--- config.mk ---
export PLATFORM = ihp-sg13g2
export DESIGN_NAME = alu_cfg_sequencer_flat
export DESIGN_NICKNAME = d
export VERILOG_FILES = /design/src/rtl/alu_ctrl_pkg.sv /design/src/rtl/alu_cfg_sequencer_if.sv /design/src/rtl/alu_rr_arbiter.sv /design/src/rtl/alu_cfg_sequencer.sv /design/src/flat_wrapper.sv
export SDC_FILE = /design/constraint.sdc
export NUM_CORES = 1
export LEC_CHECK = 0
export BUFFER_PORTS_ARGS = -buffer_cell sg13g2_buf_2
export CAP_MARGIN = 20
export CORE_MARGIN = 20
export CORE_UTILIZATION = 40
export DETAILED_ROUTE_END_ITERATION = 10
export PLACE_DENSITY = 0.75
export REMOVE_ABC_BUFFERS = 1
export SLEW_MARGIN = 30
export SYNTH_ARGS = -nofsm -noshare
export SYNTH_HDL_FRONTEND = slang
export SYNTH_SLANG_ARGS = --single-unit
--- constraint.sdc ---
create_clock -name clk -period 1.4 [get_ports clk]
set_clock_uncertainty 0.2 [all_clocks]
set_input_delay 0.14 -clock clk [delete_from_list [all_inputs] [get_ports clk]]
set_output_delay 0.14 -clock clk [all_outputs]
set_load 0.02 [all_outputs]
--- src/rtl/alu_ctrl_pkg.sv ---
// alu_ctrl_pkg: shared state encoding and ALU register map for the config sequencer
package alu_ctrl_pkg;
    typedef enum logic [2:0] {S_IDLE, S_SETUP, S_ACCESS, S_ERR, S_RESP} seq_state_e;
    localparam logic [31:0] ALU_REG1 = 32'h10;
    localparam logic [31:0] ALU_REG2 = 32'h14;
    localparam logic [31:0] ALU_REG3 = 32'h18;
    localparam logic [31:0] ALU_REG4 = 32'h1C;
    localparam logic [31:0] BASE_ADDR_DEF = ALU_REG1;
    localparam logic [31:0] LAST_ADDR_DEF = ALU_REG4;
    function automatic logic addr_ok(input logic [31:0] a, input logic [31:0] base, input logic [31:0] last);
        return a >= base && a <= last && a[1:0] == 2'b00;
    endfunction
endpackage

--- src/rtl/alu_cfg_sequencer_if.sv ---
// alu_cfg_sequencer_if: requester, response and APB signals of the config sequencer
interface alu_cfg_sequencer_if #(parameter int NUM_REQ = 2);
    localparam int IW = (NUM_REQ > 1) ? $clog2(NUM_REQ) : 1;
    logic [NUM_REQ-1:0]    req_valid;
    logic [NUM_REQ-1:0]    req_write;
    logic [NUM_REQ*32-1:0] req_addr;
    logic [NUM_REQ*32-1:0] req_wdata;
    logic [NUM_REQ-1:0]    req_ready;
    logic                  rsp_valid;
    logic [IW-1:0]         rsp_id;
    logic [31:0]           rsp_rdata;
    logic                  rsp_err;
    logic                  psel;
    logic                  penable;
    logic                  pwrite;
    logic [31:0]           paddr;
    logic [31:0]           pwdata;
    logic [31:0]           prdata;
    logic                  pready;
    modport master (
        input  req_valid, req_write, req_addr, req_wdata, prdata, pready,
        output req_ready, rsp_valid, rsp_id, rsp_rdata, rsp_err, psel, penable, pwrite, paddr, pwdata
    );
    modport slave (
        output req_valid, req_write, req_addr, req_wdata, prdata, pready,
        input  req_ready, rsp_valid, rsp_id, rsp_rdata, rsp_err, psel, penable, pwrite, paddr, pwdata
    );
endinterface

--- src/rtl/alu_rr_arbiter.sv ---
// alu_rr_arbiter: picks the first valid requester at or after ptr_i, wrapping around
module alu_rr_arbiter #(
    parameter int N  = 2,
    parameter int IW = (N > 1) ? $clog2(N) : 1
) (
    input  logic [N-1:0]  req_i,
    input  logic [IW-1:0] ptr_i,
    output logic [N-1:0]  grant_o,
    output logic [IW-1:0] idx_o,
    output logic          any_o
);
    logic hit;
    always_comb begin
        grant_o = '0;
        idx_o   = '0;
        hit     = 1'b0;
        for (int k = 0; k < N; k++) begin
            for (int i = 0; i < N; i++) begin
                if (!hit && req_i[i] && (int'(ptr_i) + k) % N == i) begin
                    hit        = 1'b1;
                    grant_o[i] = 1'b1;
                    idx_o      = IW'(i);
                end
            end
        end
        any_o = hit;
    end
endmodule

--- src/rtl/alu_cfg_sequencer.sv ---
// alu_cfg_sequencer: round-robin APB master sharing the ALU register block among requesters
module alu_cfg_sequencer import alu_ctrl_pkg::*; #(
    parameter int          NUM_REQ   = 2,
    parameter int          TIMEOUT   = 16,
    parameter logic [31:0] BASE_ADDR = BASE_ADDR_DEF,
    parameter logic [31:0] LAST_ADDR = LAST_ADDR_DEF
) (
    input  logic                  clk,
    input  logic                  reset,
    alu_cfg_sequencer_if.master   bus,
    output logic                  busy
);
    localparam int IW = (NUM_REQ > 1) ? $clog2(NUM_REQ) : 1;
    localparam int CW = $clog2(TIMEOUT + 1);

    seq_state_e    st_q, st_d;
    logic [IW-1:0] rr_q, rr_d, id_q, id_d, gnt_idx;
    logic [NUM_REQ-1:0] gnt;
    logic          any, wr_q, wr_d, err_q, err_d, ok;
    logic [31:0]   addr_q, addr_d, wdata_q, wdata_d, rdata_q, rdata_d, sel_addr;
    logic [CW-1:0] cnt_q, cnt_d;

    alu_rr_arbiter #(.N(NUM_REQ), .IW(IW)) u_arb (
        .req_i(bus.req_valid), .ptr_i(rr_q), .grant_o(gnt), .idx_o(gnt_idx), .any_o(any)
    );

    always_ff @(posedge clk) begin
        if (reset) begin
            st_q    <= S_IDLE;
            rr_q    <= '0;
            id_q    <= '0;
            wr_q    <= 1'b0;
            err_q   <= 1'b0;
            addr_q  <= '0;
            wdata_q <= '0;
            rdata_q <= '0;
            cnt_q   <= '0;
        end else begin
            st_q    <= st_d;
            rr_q    <= rr_d;
            id_q    <= id_d;
            wr_q    <= wr_d;
            err_q   <= err_d;
            addr_q  <= addr_d;
            wdata_q <= wdata_d;
            rdata_q <= rdata_d;
            cnt_q   <= cnt_d;
        end
    end

    always_comb begin
        st_d     = st_q;
        rr_d     = rr_q;
        id_d     = id_q;
        wr_d     = wr_q;
        err_d    = err_q;
        addr_d   = addr_q;
        wdata_d  = wdata_q;
        rdata_d  = rdata_q;
        cnt_d    = cnt_q;
        sel_addr = bus.req_addr[32*gnt_idx +: 32];
        ok       = addr_ok(sel_addr, BASE_ADDR, LAST_ADDR);
        case (st_q)
            S_IDLE: if (any) begin
                id_d    = gnt_idx;
                rr_d    = (gnt_idx == IW'(NUM_REQ - 1)) ? '0 : gnt_idx + 1'b1;
                rdata_d = '0;
                err_d   = !ok;
                cnt_d   = '0;
                st_d    = ok ? S_SETUP : S_ERR;
                // bus fields only move for transfers that will actually reach the slave
                if (ok) begin
                    wr_d    = bus.req_write[gnt_idx];
                    addr_d  = sel_addr;
                    wdata_d = bus.req_wdata[32*gnt_idx +: 32];
                end
            end
            S_SETUP: st_d = S_ACCESS;
            S_ACCESS: begin
                if (bus.pready) begin
                    rdata_d = wr_q ? '0 : bus.prdata;
                    st_d    = S_RESP;
                end else if (cnt_q == CW'(TIMEOUT - 1)) begin
                    err_d = 1'b1;
                    st_d  = S_RESP;
                end else begin
                    cnt_d = cnt_q + 1'b1;
                end
            end
            S_ERR:  st_d = S_RESP;
            S_RESP: st_d = S_IDLE;
            default: st_d = S_IDLE;
        endcase
    end

    assign bus.req_ready = (st_q == S_IDLE) ? gnt : '0;
    assign bus.psel      = (st_q == S_SETUP) || (st_q == S_ACCESS);
    assign bus.penable   = st_q == S_ACCESS;
    assign bus.pwrite    = wr_q;
    assign bus.paddr     = addr_q;
    assign bus.pwdata    = wdata_q;
    assign bus.rsp_valid = st_q == S_RESP;
    assign bus.rsp_id    = id_q;
    assign bus.rsp_err   = (st_q == S_RESP) && err_q;
    assign bus.rsp_rdata = (st_q == S_RESP) ? rdata_q : '0;
    assign busy          = st_q != S_IDLE;
endmodule
--- src/flat_wrapper.sv ---
// flat-port wrapper written by rule: the top's interface ports become plain ports
module alu_cfg_sequencer_flat import alu_ctrl_pkg::*;
#(
    parameter int          NUM_REQ   = 2,
    parameter int          TIMEOUT   = 16,
    parameter logic [31:0] BASE_ADDR = BASE_ADDR_DEF,
    parameter logic [31:0] LAST_ADDR = LAST_ADDR_DEF
)
  (clk, reset, busy, bus_req_valid, bus_req_write, bus_req_addr, bus_req_wdata, bus_prdata, bus_pready, bus_req_ready, bus_rsp_valid, bus_rsp_id, bus_rsp_rdata, bus_rsp_err, bus_psel, bus_penable, bus_pwrite, bus_paddr, bus_pwdata);
  alu_cfg_sequencer_if #(.NUM_REQ(NUM_REQ)) bus_i ();
  input  logic clk;
  input  logic reset;
  output logic busy;
  input wire logic [$bits(bus_i.req_valid)-1:0] bus_req_valid;
  input wire logic [$bits(bus_i.req_write)-1:0] bus_req_write;
  input wire logic [$bits(bus_i.req_addr)-1:0] bus_req_addr;
  input wire logic [$bits(bus_i.req_wdata)-1:0] bus_req_wdata;
  input wire logic [$bits(bus_i.prdata)-1:0] bus_prdata;
  input wire logic [$bits(bus_i.pready)-1:0] bus_pready;
  output wire logic [$bits(bus_i.req_ready)-1:0] bus_req_ready;
  output wire logic [$bits(bus_i.rsp_valid)-1:0] bus_rsp_valid;
  output wire logic [$bits(bus_i.rsp_id)-1:0] bus_rsp_id;
  output wire logic [$bits(bus_i.rsp_rdata)-1:0] bus_rsp_rdata;
  output wire logic [$bits(bus_i.rsp_err)-1:0] bus_rsp_err;
  output wire logic [$bits(bus_i.psel)-1:0] bus_psel;
  output wire logic [$bits(bus_i.penable)-1:0] bus_penable;
  output wire logic [$bits(bus_i.pwrite)-1:0] bus_pwrite;
  output wire logic [$bits(bus_i.paddr)-1:0] bus_paddr;
  output wire logic [$bits(bus_i.pwdata)-1:0] bus_pwdata;
  assign bus_i.req_valid = bus_req_valid;
  assign bus_i.req_write = bus_req_write;
  assign bus_i.req_addr = bus_req_addr;
  assign bus_i.req_wdata = bus_req_wdata;
  assign bus_i.prdata = bus_prdata;
  assign bus_i.pready = bus_pready;
  assign bus_req_ready = bus_i.req_ready;
  assign bus_rsp_valid = bus_i.rsp_valid;
  assign bus_rsp_id = bus_i.rsp_id;
  assign bus_rsp_rdata = bus_i.rsp_rdata;
  assign bus_rsp_err = bus_i.rsp_err;
  assign bus_psel = bus_i.psel;
  assign bus_penable = bus_i.penable;
  assign bus_pwrite = bus_i.pwrite;
  assign bus_paddr = bus_i.paddr;
  assign bus_pwdata = bus_i.pwdata;
  alu_cfg_sequencer #(.NUM_REQ(NUM_REQ), .TIMEOUT(TIMEOUT), .BASE_ADDR(BASE_ADDR), .LAST_ADDR(LAST_ADDR)) u_core (.clk(clk), .reset(reset), .bus(bus_i), .busy(busy));
endmodule
--- ihp-sg13g2_excerpts/config.mk ---
# Some lines of ihp-sg13g2/config.mk
# The design's config.mk overrides what is set with ?=.
export DONT_USE_CELLS += \
sg13g2_lgcp_1 \
sg13g2_sighold \
sg13g2_slgcp_1 \
sg13g2_dfrbp_2
export IO_PLACER_V ?= Metal2
export IO_PLACER_H ?= Metal3
export MIN_ROUTING_LAYER    ?= Metal2
export MAX_ROUTING_LAYER    ?= Metal5
--- ihp-sg13g2_excerpts/tech.lef ---
# Some lines of ihp-sg13g2/lef/sg13g2_tech.lef
LAYER Metal2
  TYPE ROUTING ;
  DIRECTION VERTICAL ;
  PITCH 0.48 ;
  WIDTH 0.20 ;
END Metal2
LAYER Metal3
  TYPE ROUTING ;
  DIRECTION HORIZONTAL ;
  PITCH 0.42 ;
  WIDTH 0.20 ;
END Metal3
LAYER Metal4
  TYPE ROUTING ;
  DIRECTION VERTICAL ;
  PITCH 0.48 ;
  WIDTH 0.20 ;
END Metal4
LAYER Metal5
  TYPE ROUTING ;
  DIRECTION HORIZONTAL ;
  PITCH 0.42 ;
  WIDTH 0.20 ;
END Metal5
# Some lines of ihp-sg13g2/lef/sg13g2_stdcell.lef
SITE CoreSite
  CLASS CORE ;
  SIZE 0.48 BY 3.78 ;
END CoreSite
--- ihp-sg13g2_excerpts/setRC.tcl ---
# Some lines of ihp-sg13g2/setRC.tcl
# kohm/um and pF/um, for estimates until the routed wires are extracted.
set_layer_rc -layer Metal2 -resistance 2.53519E-03 -capacitance 1.69121E-04
set_layer_rc -layer Metal3 -resistance 1.54329E-03 -capacitance 1.82832E-04
set_layer_rc -layer Metal4 -resistance 6.31424E-04 -capacitance 1.66454E-04
set_layer_rc -layer Metal5 -resistance 6.84051E-04 -capacitance 8.57431E-05
set_wire_rc -signal -resistance 2.07259E-03 -capacitance 1.73072E-04
set_wire_rc -clock -resistance 2.48603E-03 -capacitance 1.44812E-04
--- ihp-sg13g2_excerpts/cells.lib ---
/* An excerpt, not the whole library; the values are those that the flow read. Cells: for some kinds
   of gate, the type with the most total area after synthesis (run 1). It also covers part of the
   worst setup path after layout (run 1). Some of that path's arcs have their delay table, in full.
   Other cells, attributes and tables are omitted. */
/* ihp-sg13g2/lib/sg13g2_stdcell_typ_1p20V_25C.lib */
library (sg13g2_stdcell_typ_1p20V_25C) {
  delay_model : table_lookup;
  capacitive_load_unit (1,pf);
  leakage_power_unit : "1pW";
  time_unit : "1ns";
  voltage_unit : "1V";
  nom_temperature : 25;
  nom_voltage : 1.2;
  operating_conditions (sg13g2_stdcell_typ_1p20V_25C) {
    process : 1;
    temperature : 25;
    voltage : 1.2;
  }
  lu_table_template (TIMING_DELAY_7x7ds1) {
    variable_1 : input_net_transition;
    variable_2 : total_output_net_capacitance;
  }
  cell (sg13g2_and2_1) {
    area : 9.072;
    cell_leakage_power : 137.61;
    pin (X) {
      direction : "output";
      function : "(A*B)";
    }
    pin (A) {
      direction : "input";
      capacitance : 0.00254256;
    }
    pin (B) {
      direction : "input";
      capacitance : 0.00253612;
    }
  }
  cell (sg13g2_buf_8) {
    area : 23.5872;
    pin (X) {
      direction : "output";
      function : "A";
      timing () {
        related_pin : "A";
        timing_sense : positive_unate;
        timing_type : combinational;
        cell_rise (TIMING_DELAY_7x7ds1) {
          index_1 ("0.0186, 0.0966, 0.174, 0.3294, 0.6408, 1.263, 2.5074");
          index_2 ("0.001, 0.1872, 0.312, 0.5184, 0.864, 1.44, 2.4");
          values ( \
            "0.0558704, 0.128711, 0.172578, 0.244419, 0.365035, 0.565099, 0.898737", \
            "0.0936785, 0.167695, 0.211413, 0.283443, 0.403843, 0.604508, 0.938082", \
            "0.118276, 0.194256, 0.23788, 0.309986, 0.430223, 0.630608, 0.964049", \
            "0.153844, 0.234287, 0.277558, 0.348997, 0.468887, 0.668695, 1.00243", \
            "0.202884, 0.292883, 0.335451, 0.406911, 0.526009, 0.725633, 1.05896", \
            "0.269509, 0.377137, 0.419155, 0.489546, 0.608051, 0.806617, 1.13888", \
            "0.359444, 0.487487, 0.536873, 0.606497, 0.725066, 0.923544, 1.25452" \
          );
        }
      }
    }
    pin (A) {
      direction : "input";
      capacitance : 0.00856578;
    }
  }
  cell (sg13g2_dfrbpq_1) {
    area : 48.9888;
    cell_leakage_power : 510.516;
    pin (Q) {
      direction : "output";
      function : "IQ";
    }
    pin (CLK) {
      direction : "input";
      capacitance : 0.00276968;
    }
    pin (D) {
      direction : "input";
      capacitance : 0.00141962;
    }
    pin (RESET_B) {
      direction : "input";
      capacitance : 0.00508666;
    }
    ff (IQ,IQN) {
      clear : "RESET_B'";
      clocked_on : "CLK";
      next_state : "D";
    }
  }
  cell (sg13g2_inv_4) {
    area : 10.8864;
    pin (Y) {
      direction : "output";
      function : "!(A)";
      timing () {
        related_pin : "A";
        timing_sense : negative_unate;
        timing_type : combinational;
        cell_fall (TIMING_DELAY_7x7ds1) {
          index_1 ("0.0186, 0.0966, 0.174, 0.3294, 0.6408, 1.263, 2.5074");
          index_2 ("0.001, 0.0936, 0.156, 0.2592, 0.432, 0.72, 1.2");
          values ( \
            "0.0162646, 0.0721143, 0.106943, 0.164463, 0.260761, 0.421334, 0.688736", \
            "0.0319803, 0.117677, 0.155566, 0.214491, 0.310953, 0.471342, 0.73874", \
            "0.0399339, 0.151627, 0.196367, 0.260684, 0.359729, 0.520436, 0.787565", \
            "0.0498548, 0.202455, 0.260076, 0.338028, 0.4494, 0.616963, 0.884761", \
            "0.0632911, 0.277363, 0.355427, 0.458509, 0.59727, 0.791468, 1.07765", \
            "0.0809626, 0.381209, 0.492814, 0.63427, 0.822692, 1.06998, 1.41155", \
            "0.10351, 0.516585, 0.67809, 0.883321, 1.14304, 1.48649, 1.93155" \
          );
        }
      }
    }
    pin (A) {
      direction : "input";
      capacitance : 0.0112211;
    }
  }
  cell (sg13g2_mux2_1) {
    area : 18.144;
    cell_leakage_power : 246.339;
    pin (X) {
      direction : "output";
      function : "(!S*A0)+(S*A1)";
    }
    pin (A0) {
      direction : "input";
      capacitance : 0.00278055;
    }
    pin (A1) {
      direction : "input";
      capacitance : 0.00288461;
    }
    pin (S) {
      direction : "input";
      capacitance : 0.00505031;
    }
  }
}
Use of the excerpt's cells after synthesis (run 1)
instances and area
  cell type                      number  area of all instances (um^2)
  dfrbpq_1                       108     5290.8
  mux2_1                         67      1215.6
  and2_1                         64      580.6
  buf_8                          10      235.9
  types not in the excerpt (29)  330     2977.4
  all cells                      579     10300.3

Cell delays on the worst setup path of the routed design (run 1)
Loads are pin plus wire capacitance. Wire resistance can move a delay away from a plain table lookup.

start of the path
  path type = flip-flop to output port
  launch clock arrival = 0.2950 ns

arc by arc
  cell type  arc       edge in and out  wire delay to the input (ns)  input transition (ns)  load capacitance (pF)  cell delay (ns)  arrival at the output (ns)
  dfrbpq_2   CLK -> Q  rise -> rise     0.0000                        0.0300                 0.0173                 0.1984           0.4935
  buf_8      A -> X    rise -> rise     0.0002                        0.0478                 0.0181                 0.0767           0.5703
  inv_4      A -> Y    rise -> fall     0.0003                        0.0236                 0.0066                 0.0207           0.5913
  nor3_2     A -> Y    fall -> rise     0.0000                        0.0122                 0.0098                 0.1069           0.6982
  buf_8      A -> X    rise -> rise     0.0001                        0.0986                 0.0900                 0.1280           0.8263
  buf_8      A -> X    rise -> rise     0.0036                        0.0590                 0.0244                 0.0846           0.9145
  and2_1     B -> X    rise -> rise     0.0002                        0.0269                 0.0073                 0.0936           1.0084
  buf_2      A -> X    rise -> rise     0.0001                        0.0429                 0.0280                 0.1089           1.1174

end of the path
  arrival time = 1.1179 ns
  data required time = 1.0600 ns
  path slack = -0.0579 ns

==> results.yml, run 1 <==
status:
  violations: "fanout limit, setup timing"
  status: "finished with violations"
sta:
  slew_headroom: 0.907
  rsz0062_at_grt: "true"
  tns_ns: -1.54
  hold_viol_final: 0
  finalSetupViolCount: 67
  fanout_violations: 1
  hold_ws_ns: 0.00906
  maxSlewViolCount: 0
  layout_setup_ws_ns: -0.0579
  finalCritPeriodShare: 1.04
  tightest_slew_ns: 0.232
  period_minus_slack_ns: 1.46
  fmax_mhz: 686
min_path:
  hp-start: "bus_req_wdata[57]"
  min_path_cells: 4
  min_to: "u_core.bus.pwdata[25]"
  hold_path_class: "input port to register"
floorplanning:
  taps: 0
  initial_core_util: 0.416
  die-width_um: 200
  die-height_um: 200
  dieArea_um2: 40200
  core_um2: 24800
  pin_count: 272
  rows: 41
placement:
  numPortBuffers: 271
  pre_cts_slack_ns: -0.240
  finalWeightedCongestion: 0.626
  dpl.hpwl_mm: 21.6
final_layout:
  fillerInstances: 1090
  antenna_cells: 0
  fin_nets: 1310
  drive_gt1_frac: 0.362
  area_growth_pct: 69.9
  final_core_util: 0.707
worst_setup_path:
  crit_arrival_ns: 1.12
  path_cells: "buf_8, inv_4, nor3_2, buf_8, buf_8, and2_1, buf_2"
  r2r_end: "u_core.bus.pwdata[4]"
  crit_buf_inv: 5
  startpoint_type: "register"
  path_delay_family: "buffers and inverters"
  crit_path_end_kind: "primary output"
  rr_worst_depth: 7
  required_ns: 1.06
  cp_slowest_cell: "dfrbpq_2"
  crit_path_max_incr_delay_ns: 0.20
  critical_path_class: "register to primary output"
  r2r_start: "u_core.rr_q"
  cpMostUsedCell: "buf_8"
  cp_max_fo: 7
  rrSetupSlack_ns: -0.04
drt:
  vias_per_cell: 5.07
  metal4_length_um: 941
  dr.pass1.iters: 4
  drt_wl_total_mm: 31.7
  drcViolationCount: 0
  dr_total_vias: 5807
  routed-wl-metal3_mm: 12.9
  wire_per_inst_um: 27.6
  drt_iter0_markers: 326
  wl_metal2_mm: 17.8
  ant_nets: 0
yosys:
  synthTopCellsByCount: "dfrbpq_1 (108), nor2_1 (78), inv_1 (76)"
  yosysWarnings: 1
  synth_top_area_cell: "dfrbpq_1"
  synth_top_area_frac: 0.514
  synthDistinctLibCells: 33
  syn_area_um2: 10300
  synth_most_common_cell: "dfrbpq_1"
  syn_area_per_cell_um2: 17.8
  synthFlopType: "dfrbpq_1"
  ys_seq_elements: 108
  ys_seq_area_frac: 0.514
  synthCells: 579
  synthTopCellsByArea: "dfrbpq_1 (51%), mux2_1 (12%), and2_1 (5.6%), nor2_1 (5.5%), a221oi_1 (5.4%)"
clock_network:
  clk_pin_slew_worst_paths_ns: 0.03
  htreeDepth: 4
  cts_sinks: 108
  cts_tree: "done"
  clockBufferDepth: 2
  cts_root_buffer: "buf_8"
  cts_buffers: 17
  clk_latency_ns: 0.30
global_route:
  antenna_found_initial: 0
  grt_pass1_vias: 6113
  grt_overflow: 0
  grt_pass1_wl_mm: 45.1
  grt_start_max_net_pins: 17
  grtUsageTotal: 0.101
flow_run:
  cap_violations: 0
power:
  leakagePower_nw: 636
  power.density_nw_per_um2: 519
  peakVddDrop_mv: 5.99
[power by group]
| group | switching, W | total [W] | internal, W |
|---|---|---|---|
| Clock | 0.000857 | 0.00258 | 0.00172 |
| Sequential | 0.0000450 | 0.00439 | 0.00434 |
| Combinational | 0.000848 | 0.00212 | 0.00127 |
[through the flow]
| stage | cells | power (W) | cell area (µm²) |
|---|---|---|---|
| 5_1_grt | 1145 | 0.00940 | 17500 |
| 4_1_cts | 1139 | 0.00898 | 16900 |
| 2_1_floorplan | 640 | 0.00522 | 10400 |
| 3_3_place_gp | 1001 | 0.00581 | 13800 |
| 6_report | 1145 | 0.00908 | 17500 |
| 3_5_place_dp | 1001 | 0.00584 | 13800 |
[metal layers]
layer	vias to the layer above	part of all wire	track usage
Metal3	126	0.41	0.150
Metal5	-	0	0
Metal1	3015	-	-
Metal4	0	0.030	0.00345
Metal2	2666	0.56	0.264
[cell families after synthesis]
group / synth area share
AOI/OAI and AO/OA: 0.0655
xor gates and xnor gates: 0.00282
buffers and inverters: 0.106
DFF: 0.514
muxes: 0.118
other: 0.000705
and+or+nand+nor: 0.193
[final cells by class]
| type | count | area [µm²] | area share |
|---|---|---|---|
| Timing Repair Buffer | 484 | 6150 | 0.352 |
| Multi-Input combinational cell | 346 | 4060 | 0.232 |
| Sequential cell | 108 | 5290 | 0.303 |
| Clock inverter | 4 | 21.8 | 0.00124 |
| Clock buffer | 17 | 749 | 0.0428 |
| Inverter | 78 | 434 | 0.0248 |
| Tie cell | 108 | 784 | 0.0448 |
[placed cells by master (no fill, tap or decap), types with 3 or more instances in the layout]
cell | netlist | final
buf_2 | 14 | 268
tiehi | 1 | 108
dfrbpq_1 | 108 | 106
dlygate4sd3_1 | 0 | 102
inv_1 | 76 | 79
mux2_1 | 67 | 67
and2_1 | 64 | 57
buf_8 | 10 | 55
nor2_1 | 78 | 47
buf_1 | 15 | 46
a221oi_1 | 38 | 38
nand2_1 | 37 | 36
nor2_2 | 1 | 32
buf_16 | 3 | 24
nor4_1 | 10 | 10
and2_2 | 0 | 7
nor4_2 | 7 | 7
nand4_1 | 6 | 6
nor3_1 | 8 | 6
buf_4 | 4 | 6
o21ai_1 | 5 | 5
a21oi_1 | 6 | 5
nor3_2 | 1 | 3
nand2b_1 | 4 | 3
[flip-flops by register name, indices dropped and copies added, names as in the netlist]
register and cells:
u_core.bus.paddr 32, u_core.bus.pwdata 32, u_core.bus.pwrite 1, u_core.bus.rsp_id 1, u_core.cnt_q 5, u_core.err_q 1
u_core.rdata_q 32, u_core.rr_q 1, u_core.st_q 3
[how the worst max path moves through the flow]
stage | start | to | slack, ns | cells after the start
floorplan | u_core.rr_q | u_core.err_q | -1.20 | 5
global placement | bus_req_addr[57] | u_core.bus.pwdata[16] | -0.18 | 9
detailed placement | bus_req_addr[57] | u_core.bus.pwdata[24] | -0.24 | 9
CTS | u_core.st_q[1] | bus_rsp_rdata[25] | -0.06 | 6
global route | u_core.st_q[2] | u_core.cnt_q[1] | -0.13 | 9
finish | u_core.st_q[2] | bus_rsp_rdata[13] | -0.06 | 7
[worst register-to-register path, stage by stage (launching register included)]
cell	delay [ns]
dfrbpq_1	0.18
nand2b_2	0.12
and2_2	0.13
nor4_2	0.14
o21ai_1	0.13
buf_8	0.12
buf_8	0.09
a221oi_1	0.17
[timing repair]
item | in CTS | in global routing
setup buffers | 15 | 9
hold buffers | 102 | 0
endpoints found under the hold margin | 69 | 0
setup endpoints to repair | 110 | 138
pin swaps | 32 | 27
gates resized for setup | 75 | 72
Power figures use the tool's default switching activity.
==> run 2, diff against run 1 <==
HOLD_SLACK_MARGIN = 0.05   (was unset)
==> run 2 against run 1 <==
  * The run still ends with fanout limit, setup timing unresolved
  * Critical path type unchanged
  * Critical endpoint unchanged
  * Critical path depth stayed put
  * Worst setup slack about the same
  * Sequential power about the same
  * Global-route usage about the same
==> results.yml, run 2 (synthesized netlist as in run 1, its figures left out) <==
status:
  status: "finished with violations"
  violations: "fanout limit, setup timing"
final_layout:
  drive_gt1_frac: 0.363
  final_area_um2: 17600
  most-common-layout-cells: "buf_2 (269), tiehi (108), dfrbpq_1 (106), dlygate4sd3_1 (105), inv_1 (79)"
  antenna_cells: 0
  final_core_util: 0.710
  multiInputGateArea_um2: 4070
  fillerInstances: 1072
  seq_area_um2: 5290
  final_common_cell: "buf_2"
  area_growth_pct: 70.9
  fin_nets: 1314
drt:
  wire_per_inst_um: 27.5
  vias_per_cell: 5.05
  routed-wl-metal3_mm: 12.9
  metal4_length_um: 613
  drcViolationCount: 0
  wl_metal2_mm: 18.1
  ant_nets: 0
  dr_total_vias: 5800
  drt_iter0_markers: 310
  drt_wl_total_mm: 31.6
  dr.pass1.iters: 4
power:
  peakVddDrop_mv: 10.7
  power.density_nw_per_um2: 517
  leakagePower_nw: 633
clock_network:
  cts_tree: "done"
  cts_root_buffer: "buf_8"
  htreeDepth: 4
  cts_sinks: 108
  cts_buffers: 17
  clockBufferDepth: 2
  clk_pin_slew_worst_paths_ns: 0.03
  clk_latency_ns: 0.29
sta:
  slew_headroom: 0.907
  tightest_slew_ns: 0.234
  finalCritPeriodShare: 1.04
  fmax_mhz: 686
  hold_viol_final: 0
  maxSlewViolCount: 0
  finalSetupViolCount: 51
  rsz0062_at_grt: "true"
  layout_setup_ws_ns: -0.0574
  fanout_violations: 1
  period_minus_slack_ns: 1.46
  hold_ws_ns: 0.0694
worst_setup_path:
  crit_path_end_kind: "primary output"
  crit_start: "u_core.st_q[2]"
  cp_slowest_cell: "dfrbpq_2"
  path_delay_family: "buffers and inverters"
  crit_buf_inv: 5
  startpoint_type: "register"
  required_ns: 1.06
  crit_arrival_ns: 1.12
  crit_path_max_incr_delay_ns: 0.20
  path_cells: "buf_8, inv_4, nor3_2, buf_8, buf_8, and2_1, buf_2"
  cp_max_fo: 7
  critical_path_class: "register to primary output"
  cpMostUsedCell: "buf_8"
  r2r_start: "u_core.st_q[2]"
floorplanning:
  dieArea_um2: 40200
  pin_count: 272
  die-height_um: 200
  initial_core_util: 0.416
  taps: 0
  rows: 41
  die-width_um: 200
  core_um2: 24800
global_route:
  grtUsageTotal: 0.101
  grt_start_max_net_pins: 17
  grt_pass1_vias: 6110
  grt_pass1_wl_mm: 45.0
  grt_overflow: 0
  antenna_found_initial: 0
min_path:
  hp-start: "u_core.bus.paddr[27]"
  hold_path_class: "register to register"
flow_run:
  cap_violations: 0
placement:
  finalWeightedCongestion: 0.626
  dpl-instance-area_um2: 13800
  numPortBuffers: 271
  dpl.hpwl_mm: 21.6
  pre_cts_slack_ns: -0.240
## run 2: changes by cell type in the layout (fill, tap and decap cells not counted)
cell,before,now
buf_2,268,269
buf_8,55,54
dlygate4sd3_1,102,105
buf_1,46,44
nor2_1,47,46
dlygate4sd2_1,0,1
buf_16,24,25
buf_4,6,7
nor2_2,32,33
## run 2: layout make-up
class	instances	share of cell area
Clock buffer	17	0.0426
Clock inverter	4	0.00124
Inverter	78	0.0246
Multi-Input combinational cell	346	0.231
Sequential cell	108	0.301
Tie cell	108	0.0445
Timing Repair Buffer	488	0.355
## run 2: where the power goes
group,total [W],internal [W],switching (W)
registers,0.00439,0.00434,0.0000452
clock network,0.00257,0.00172,0.000852
logic,0.00213,0.00128,0.000850
total,0.00909,0.00734,0.00175
## run 2: metrics by stage
stage	TNS, ns	power, W	cells
after global routing	-8.33	0.00941	1149
final	-1.40	0.00909	1149
after CTS	-2.31	0.00899	1143
after floorplan	-108.75	0.00522	640
after detailed placement	-10.10	0.00584	1001
after global placement	-8.40	0.00581	1001
## run 2: what timing repair did
item | CTS | global route
pin swaps | 32 | 29
hold buffers | 106 | 0
resized for setup | 75 | 79
setup endpoints to repair | 110 | 138
endpoints found under the hold margin | 74 | 0
setup buffers | 15 | 8
## run 2: worst paths after layout
check / to / cells after the start / slack (ns)
max: bus_rsp_rdata[13] / 7 / -0.06
max reg2reg: u_core.cnt_q[1] / 9 / -0.04
min: u_core.bus.paddr[27] / 1 / 0.07
min reg2reg: u_core.bus.paddr[27] / 1 / 0.07
## run 2: per-layer routing
| layer | share of wire | vias up | track usage |
|---|---|---|---|
| Metal1 | - | 3025 | - |
| Metal2 | 0.57 | 2654 | 0.264 |
| Metal3 | 0.41 | 121 | 0.150 |
| Metal4 | 0.019 | 0 | 0.00167 |
| Metal5 | 0 | - | 0 |
==> run 3, diff against run 2 <==
CORE_ASPECT_RATIO = 0.75   (was unset)
CORE_UTILIZATION = 45   (was 40)
PLACE_DENSITY = 0.83   (was 0.75)
==> run 3 against run 2 <==
  * The run still ends with fanout limit, setup timing unresolved
  * Clock-buffer cell count did not move
  * Routed wire length rose by 8.1%
  * First-iteration DRC count rose by 37%
  * Flip-flop and latch count did not move
  * Fmax fell by 3.5%
  * Worst hold slack improved by 0.00085 ns
  * Largest power group unchanged
  * Power barely moved
  * Sequential share of layout area rose by 0.31 points
  * Global-route usage rose by 1.7 points
  * Design area fell by 0.99%
  * Sequential power barely moved
  * Die area fell by 8.6%
==> results.yml, run 3 (synthesized netlist as in run 1, its figures left out) <==
sta:
  slew_headroom: 0.911
  fmax_mhz: 662
  finalSetupViolCount: 103
  fanout_violations: 1
  hold_viol_final: 0
  tightest_slew_ns: 0.224
  maxSlewViolCount: 0
  layout_setup_ws_ns: -0.110
  rsz0062_at_grt: "true"
  period_minus_slack_ns: 1.51
  finalCritPeriodShare: 1.08
status:
  status: "finished with violations"
  violations: "fanout limit, setup timing"
floorplanning:
  initial_core_util: 0.474
  rows: 33
  taps: 0
  core_um2: 21700
  die-width_um: 215
  pin_count: 272
  die-height_um: 171
  dieArea_um2: 36700
worst_setup_path:
  startpoint_type: "register"
  required_ns: 1.06
  r2r_start: "u_core.st_q[1]"
  critical_path_class: "register to primary output"
  crit_start: "u_core.st_q[2]"
  crit_path_end_kind: "primary output"
  crit_arrival_ns: 1.17
  cp_max_fo: 8
final_layout:
  final_core_util: 0.802
  final_cells: 1148
  multiInputGateArea_um2: 4010
  antenna_cells: 0
  area_growth_pct: 69.2
  final_common_cell: "buf_2"
  fin_nets: 1313
  most-common-layout-cells: "buf_2 (266), tiehi (108), dlygate4sd3_1 (106), dfrbpq_1 (105), inv_1 (79)"
  fillerInstances: 739
  final_area_um2: 17400
  seq_area_um2: 5300
  drive_gt1_frac: 0.346
drt:
  wire_per_inst_um: 29.8
  routed-wl-metal3_mm: 13.9
  drt_iter0_markers: 425
  dr.pass1.iters: 5
  metal4_length_mm: 3.00
  dr.max_layer_used: "Metal5"
  vias_per_cell: 5.39
  drt_wl_total_mm: 34.2
  drcViolationCount: 0
  dr_total_vias: 6185
  wl_metal2_mm: 17.3
  ant_nets: 0
clock_network:
  cts_buffers: 17
  clk_pin_slew_worst_paths_ns: 0.03
  clk_latency_ns: 0.30
  clockBufferDepth: 2
  cts_sinks: 108
  cts_tree: "done"
  cts_root_buffer: "buf_8"
  htreeDepth: 4
placement:
  numPortBuffers: 271
  dp.cells: 997
  finalWeightedCongestion: 0.626
  dpl-instance-area_um2: 13900
  dpl.hpwl_mm: 21.7
power:
  peakVddDrop_mv: 8.86
  leakagePower_nw: 469
  power.density_nw_per_um2: 522
min_path:
  hp-start: "u_core.bus.paddr[24]"
  hold_path_class: "register to register"
global_route:
  grt_start_max_net_pins: 17
  grt_pass1_vias: 6302
  grt_pass1_wl_mm: 47.7
  antenna_found_initial: 0
  grt_overflow: 0
  grtUsageTotal: 0.118
flow_run:
  cap_violations: 0
[run 3: cell types whose count changed in the layout (fill, tap and decap cells not counted), sizes merged]
cell / before / now
buf: 399 / 398
dlygate4sd2: 1 / 0
dlygate4sd3: 105 / 106
[run 3: path summary, 6_finish.rpt]
check,end,slack [ns],cells past startpoint
hold / removal,u_core.bus.paddr[24],0.07,1
hold reg to reg,u_core.bus.paddr[24],0.07,1
setup reg to reg,u_core.rdata_q[27],-0.08,8
setup / recovery,bus_rsp_rdata[23],-0.11,7
[run 3: final cells by class]
| type | instances | share of cell area |
|---|---|---|
| Clock buffer | 17 | 0.0430 |
| Clock inverter | 4 | 0.00125 |
| Inverter | 78 | 0.0247 |
| Multi-Input combinational cell | 346 | 0.230 |
| Sequential cell | 108 | 0.304 |
| Tie cell | 108 | 0.0450 |
| Timing Repair Buffer | 487 | 0.352 |
[run 3: stage by stage]
step | total power (W) | setup TNS, ns | setup slack (ns) | hold slack (ns)
2_1_floorplan | 0.00522 | -108.75 | -1.20 | -0.00728
3_3_place_gp | 0.00590 | -7.47 | -0.138 | 0.0624
3_5_place_dp | 0.00593 | -10.30 | -0.214 | 0.0656
4_1_cts | 0.00890 | -1.30 | -0.0494 | 0.0621
5_1_grt | 0.00940 | -14.10 | -0.175 | 0.0805
6_report | 0.00910 | -4.16 | -0.110 | 0.0703
[run 3: timing repair]
item,4_1_cts,5_1_grt
hold buffers,106,0
setup endpoints to repair,105,142
gates resized for setup,37,66
pin swaps,12,39
endpoints found under the hold margin,74,0
setup buffers,22,7
[run 3: layer usage]
layer   up-vias  GRT usage
Metal5        -          0
Metal4        4     0.0192
Metal3      339      0.172
Metal2     2823      0.296
Metal1     3019          -
[run 3: critical path, cell delays in order, from the launching register on]
cell and delay [ns]:
dfrbpq_2 0.20, buf_2 0.09, inv_2 0.03, nor3_2 0.11
buf_8 0.13, buf_2 0.09, and2_1 0.12, buf_8 0.09
[run 3: where the power goes]
| part | internal (W) | switching (W) |
|---|---|---|
| Combinational | 0.00122 | 0.000881 |
| Clock | 0.00172 | 0.000886 |
| Sequential | 0.00434 | 0.0000503 |
